<file path="src/rtl/axi_lite_to_reg_intf.sv">
// axi_lite_to_reg_intf: AXI4-Lite slave that serialises one write and one read onto a register-interface port.
// Ports:
//   clk_i, rst_i                      clock, asynchronous active-high reset
//   aw*/w*/b*                         AXI4-Lite write address, write data, write response channels
//   ar*/r*                            AXI4-Lite read address and read data channels
//   reg_addr_o/reg_write_o/reg_wdata_o/reg_wstrb_o/reg_valid_o   register request
//   reg_rdata_i/reg_error_i/reg_ready_i                          register response
module axi_lite_to_reg_intf #(
    parameter int ADDR_WIDTH = 32,
    parameter int DATA_WIDTH = 32,
    localparam int STRB_WIDTH = DATA_WIDTH / 8
) (
    input  logic                  clk_i,
    input  logic                  rst_i,
    input  logic [ADDR_WIDTH-1:0] awaddr_i,
    input  logic [2:0]            awprot_i,
    input  logic                  awvalid_i,
    output logic                  awready_o,
    input  logic [DATA_WIDTH-1:0] wdata_i,
    input  logic [STRB_WIDTH-1:0] wstrb_i,
    input  logic                  wvalid_i,
    output logic                  wready_o,
    output logic [1:0]            bresp_o,
    output logic                  bvalid_o,
    input  logic                  bready_i,
    input  logic [ADDR_WIDTH-1:0] araddr_i,
    input  logic [2:0]            arprot_i,
    input  logic                  arvalid_i,
    output logic                  arready_o,
    output logic [DATA_WIDTH-1:0] rdata_o,
    output logic [1:0]            rresp_o,
    output logic                  rvalid_o,
    input  logic                  rready_i,
    output logic [ADDR_WIDTH-1:0] reg_addr_o,
    output logic                  reg_write_o,
    output logic [DATA_WIDTH-1:0] reg_wdata_o,
    output logic [STRB_WIDTH-1:0] reg_wstrb_o,
    output logic                  reg_valid_o,
    input  logic [DATA_WIDTH-1:0] reg_rdata_i,
    input  logic                  reg_error_i,
    input  logic                  reg_ready_i
);
    typedef enum logic [2:0] {IDLE, WR_REQ, RD_REQ, WR_RSP, RD_RSP} state_t;
    state_t                state;
    logic                  aw_full, w_full, ar_full, last_wr;
    logic [ADDR_WIDTH-1:0] aw_addr, ar_addr;
    logic [DATA_WIDTH-1:0] w_data;
    logic [STRB_WIDTH-1:0] w_strb;
    logic                  wr_pend, rd_pend;
    logic                  unused_prot;
    assign unused_prot = ^{awprot_i, arprot_i};
    assign awready_o   = !aw_full & !rst_i;
    assign wready_o    = !w_full & !rst_i;
    assign arready_o   = !ar_full & !rst_i;
    assign wr_pend     = aw_full & w_full;
    assign rd_pend     = ar_full;
    // A full buffer never accepts, so a capture and a clear of the same flag cannot coincide.
    always_ff @(posedge clk_i or posedge rst_i) begin
        if (rst_i) begin
            state       <= IDLE;
            aw_full     <= 1'b0;
            w_full      <= 1'b0;
            ar_full     <= 1'b0;
            last_wr     <= 1'b0;
            aw_addr     <= '0;
            ar_addr     <= '0;
            w_data      <= '0;
            w_strb      <= '0;
            reg_valid_o <= 1'b0;
            reg_write_o <= 1'b0;
            reg_addr_o  <= '0;
            reg_wdata_o <= '0;
            reg_wstrb_o <= '0;
            bvalid_o    <= 1'b0;
            bresp_o     <= 2'b00;
            rvalid_o    <= 1'b0;
            rresp_o     <= 2'b00;
            rdata_o     <= '0;
        end else begin
            if (awvalid_i && awready_o) begin
                aw_full <= 1'b1;
                aw_addr <= awaddr_i;
            end
            if (wvalid_i && wready_o) begin
                w_full <= 1'b1;
                w_data <= wdata_i;
                w_strb <= wstrb_i;
            end
            if (arvalid_i && arready_o) begin
                ar_full <= 1'b1;
                ar_addr <= araddr_i;
            end
            case (state)
                IDLE: begin
                    // On a tie the side not served last goes first.
                    if (wr_pend && (!rd_pend || !last_wr)) begin
                        state       <= WR_REQ;
                        reg_valid_o <= 1'b1;
                        reg_write_o <= 1'b1;
                        reg_addr_o  <= aw_addr;
                        reg_wdata_o <= w_data;
                        reg_wstrb_o <= w_strb;
                    end else if (rd_pend) begin
                        state       <= RD_REQ;
                        reg_valid_o <= 1'b1;
                        reg_write_o <= 1'b0;
                        reg_addr_o  <= ar_addr;
                        reg_wdata_o <= '0;
                        reg_wstrb_o <= '0;
                    end
                end
                WR_REQ: begin
                    if (reg_ready_i) begin
                        state       <= WR_RSP;
                        last_wr     <= 1'b1;
                        reg_valid_o <= 1'b0;
                        reg_write_o <= 1'b0;
                        reg_addr_o  <= '0;
                        reg_wdata_o <= '0;
                        reg_wstrb_o <= '0;
                        bvalid_o    <= 1'b1;
                        bresp_o     <= reg_error_i ? 2'b10 : 2'b00;
                    end
                end
                RD_REQ: begin
                    if (reg_ready_i) begin
                        state       <= RD_RSP;
                        last_wr     <= 1'b0;
                        reg_valid_o <= 1'b0;
                        reg_addr_o  <= '0;
                        rvalid_o    <= 1'b1;
                        rresp_o     <= reg_error_i ? 2'b10 : 2'b00;
                        rdata_o     <= reg_rdata_i;
                    end
                end
                WR_RSP: begin
                    if (bready_i) begin
                        state    <= IDLE;
                        bvalid_o <= 1'b0;
                        bresp_o  <= 2'b00;
                        aw_full  <= 1'b0;
                        w_full   <= 1'b0;
                    end
                end
                RD_RSP: begin
                    if (rready_i) begin
                        state    <= IDLE;
                        rvalid_o <= 1'b0;
                        rresp_o  <= 2'b00;
                        ar_full  <= 1'b0;
                    end
                end
                default: state <= IDLE;
            endcase
        end
    end
endmodule

</file>
<file path="config.mk">
export PLATFORM = asap7
export DESIGN_NAME = axi_lite_to_reg_intf
export DESIGN_NICKNAME = d
export VERILOG_FILES = /design/src/rtl/axi_lite_to_reg_intf.sv
export SDC_FILE = /design/constraint.sdc
export NUM_CORES = 1
export LEC_CHECK = 0
export BUFFER_PORTS_ARGS = -buffer_cell BUFx2_ASAP7_75t_R
export CAP_MARGIN = 5
export CORE_MARGIN = 0.75
export CORE_UTILIZATION = 59
export CORNER = TC
export DETAILED_ROUTE_END_ITERATION = 7
export PLACE_DENSITY_LB_ADDON = 0.1
export SYNTH_ARGS = -nofsm -noshare
export SYNTH_HDL_FRONTEND = slang
export SYNTH_SLANG_ARGS = --single-unit
</file>
<file path="constraint.sdc">
# times in ps, capacitances in fF
create_clock -name clk_i -period 2930 [get_ports clk_i]
set_clock_uncertainty 10 [all_clocks]
set_input_delay 439.5 -clock clk_i [delete_from_list [all_inputs] [get_ports clk_i]]
set_output_delay 439.5 -clock clk_i [all_outputs]
set_load 5 [all_outputs]
</file>
==> metrics.yaml <==
critical_path:
  startpoint: "rst_i"
  crit_slowest_cell: "INVx4"
  r2r_slack_ps: 2482
  critPathMaxStageDelay_ps: 69
  endpoint_kind: "primary output"
  ff2ff_path_depth: 6
  cp.required_ps: 2481
  worstPathCellList: "BUFx2 > INVx4 > AND2x2 > BUFx2"
  worstPathMaxFanout: 84
  path_buf_inv: 3
  cpMostUsedCell: "BUFx2"
  arrival_ps: 633
  cp-start-kind: "primary input"
  r2r_end: "reg_wdata_o[29]"
  path_class: "in -> out"
  reg2reg_from: "aw_full"
  crit_family: "buffers and inverters"
routing:
  wl_m4_um: 326
  wl_m3_um: 1150
  drc_errors: 0
  wl_per_cell_um: 1.79
  vias: 8979
  wl_m2_um: 881
  viasPerCell: 6.40
  drtPass1Iterations: 6
  first_iter_violations: 245
  ant_nets: 0
  wirelength_um: 2510
clock_tree:
  cts-root-buf: "BUFx4"
  cts_hold_buf: 0
  clk_pin_slew_worst_paths_ps: 16
  clock_latency_ps: 96
  htree_levels: 1
  cts_setup_buffers: 0
  ctsLongestPathBuffers: 3
  cts_buffers: 25
  cts_tree: "built"
  post_cts_resized: 0
  clock_sinks: 213
synth:
  synth.distinct_cells: 25
  async_flop_share_pct: 100
  synth_adder_area_share_pct: 0
  ys.flop_type: "DFFASRHQNx1"
  netlist_area_sq_um: 136
  seq_area_frac_synth_pct: 59.3
  synth_compound_area_share_pct: 21.4
  yosys_warnings: 1
  synth_comb_area_leader: "compound AO/OA/AOI/OAI gates"
  synth_seq_cells: 213
  netlist_instances: 830
  syn_avg_cell_area_sq_um: 0.164
  synthXorXnorAreaFrac_pct: 0.118
  synthSimpleGateAreaFrac_pct: 12.1
cells_and_area:
  n_antenna_cell: 0
  syn_to_final_growth_pct: 24.7
  final_util_pct: 74.0
  layout.nets: 1421
  drive_above_1_share_pct: 37.4
worst_hold_path:
  hold_path.startpoint: "w_data[16]"
  holdPathStages: 1
  hold_class: "reg -> reg"
  hold_end: "reg_wdata_o[16]"
die:
  ioPinCount: 258
  initial_core_util_pct: 59.3
  die_area_sq_um: 278
  die_h_um: 16.7
  rows: 56
  dieWidth_um: 16.7
  core_area_sq_um: 229
global_routing:
  grt_pass1_wl_um: 4040
  grt_max_degree: 85
  grt_pass1_vias: 8365
  track_usage_pct: 10.8
  grt-ovfl-total: 0
place:
  place.gp.congestion: 0.544
  hpwl_um: 1700
  portBuffers: 249
timing:
  hold_viol_final: 0
  hold_ws_ps: 43.5
  min_period_ps: 1083
  grt_setup_unrepaired: "no"
  setup_violations: 0
  max_freq_ghz: 0.923
  maxSlewViolCount: 0
  worstMarginPinSlew_ps: 277
  fin_crit_sh_pct: 37.0
  timing.setup.tns_ps: 0
  slew_headroom_pct: 13.4
pwr:
  power_density_nw_per_um2: 2710
  finalPower_w: 0.000459
  vdd_drop_max_v: 0.00117
  leakage_nw: 107
flow_run:
  maxCapViolations: 0
run_status:
  outcome: "complete, no violations"
worst max path at each step:
| stage | end | slack [ps] | cells after the start |
|---|---|---|---|
| 2_1_floorplan | arready_o | 1267 | 2 |
| 3_3_place_gp | awready_o | 1855 | 4 |
| 3_5_place_dp | awready_o | 1855 | 4 |
| 4_1_cts | awready_o | 1854 | 4 |
| 5_1_grt | awready_o | 1836 | 4 |
| 6_report | awready_o | 1847 | 4 |
state kept, by name, indices dropped and copies added (netlist names):
register	count
ar_addr	32
aw_addr	32
rdata_o	32
reg_addr_o	32
reg_wdata_o	32
w_data	32
reg_wstrb_o	4
w_strb	4
state	3
ar_full	1
aw_full	1
bresp_o	1
bvalid_o	1
last_wr	1
reg_valid_o	1
reg_write_o	1
rresp_o	1
rvalid_o	1
w_full	1
cells by family after synthesis:
family / count (synthesis)
compound gates: 253
xor+xnor: 1
buf+inv: 173
flops: 213
other cells: 2
simple gates: 188
per-layer routing:
| metal | global-route usage, % | part of all wire, % | vias up |
|---|---|---|---|
| M7 | 0 | 0 | - |
| M6 | 0 | 0 | 0 |
| M2 | 26.7 | 35 | 4819 |
| M5 | 3.96 | 5.9 | 0 |
| M1 | - | - | 3354 |
| M3 | 20.2 | 46 | 646 |
| M4 | 3.18 | 13 | 160 |
synth_stat cells, types with 2 or more instances:
master       count  area share (%)
AND2x2           6            0.39
BUFx6f           2            0.21
OAI21x1          2            0.17
OA21x2         167              13
BUFx2           43             2.3
NAND2x1        170              11
OR4x1            4            0.30
AO32x1           4            0.34
AOI21x1          3            0.26
BUFx4f           3            0.26
OAI22x1         70             7.5
AND3x1           5            0.32
DFFASRHQNx1    213              59
AO21x1           3            0.19
BUFx3            6            0.39
INVx1          118             3.8
OA211x2          3            0.26
through the flow:
step,cell area [sq um],cells,worst slack [ps]
final,170,1403,1847
after global routing,170,1403,1836
after CTS,170,1403,1854
after detailed placement,163,1359,1855
after global placement,163,1359,1855
after floorplan,145,1043,1267
power breakdown:
group          switching, W  internal [W]
registers         0.0000338      0.000146
logic              0.000115     0.0000965
clock network     0.0000290     0.0000388
total              0.000177      0.000282
cell usage in the layout, fill, tap and decap left out, drive strengths merged, types with 5 or more instances in the layout:
cell       instances
DFFASRHQN        213
AND2               6
TIEHI            213
OAI22             70
BUF              300
AND3               5
OA21             167
INV              121
NAND2            170
final cells by class:
class,count,area [sq um]
multi-input cells,442,45.8
well taps,112,3.27
clock buffers,42,6.14
fillers,1234,59.7
flip-flops and latches,213,80.7
repair buffers,258,19.0
inverters,119,5.26
clock inverters,2,0.146
tie cells,215,9.40
Power figures use the tool's default switching activity.
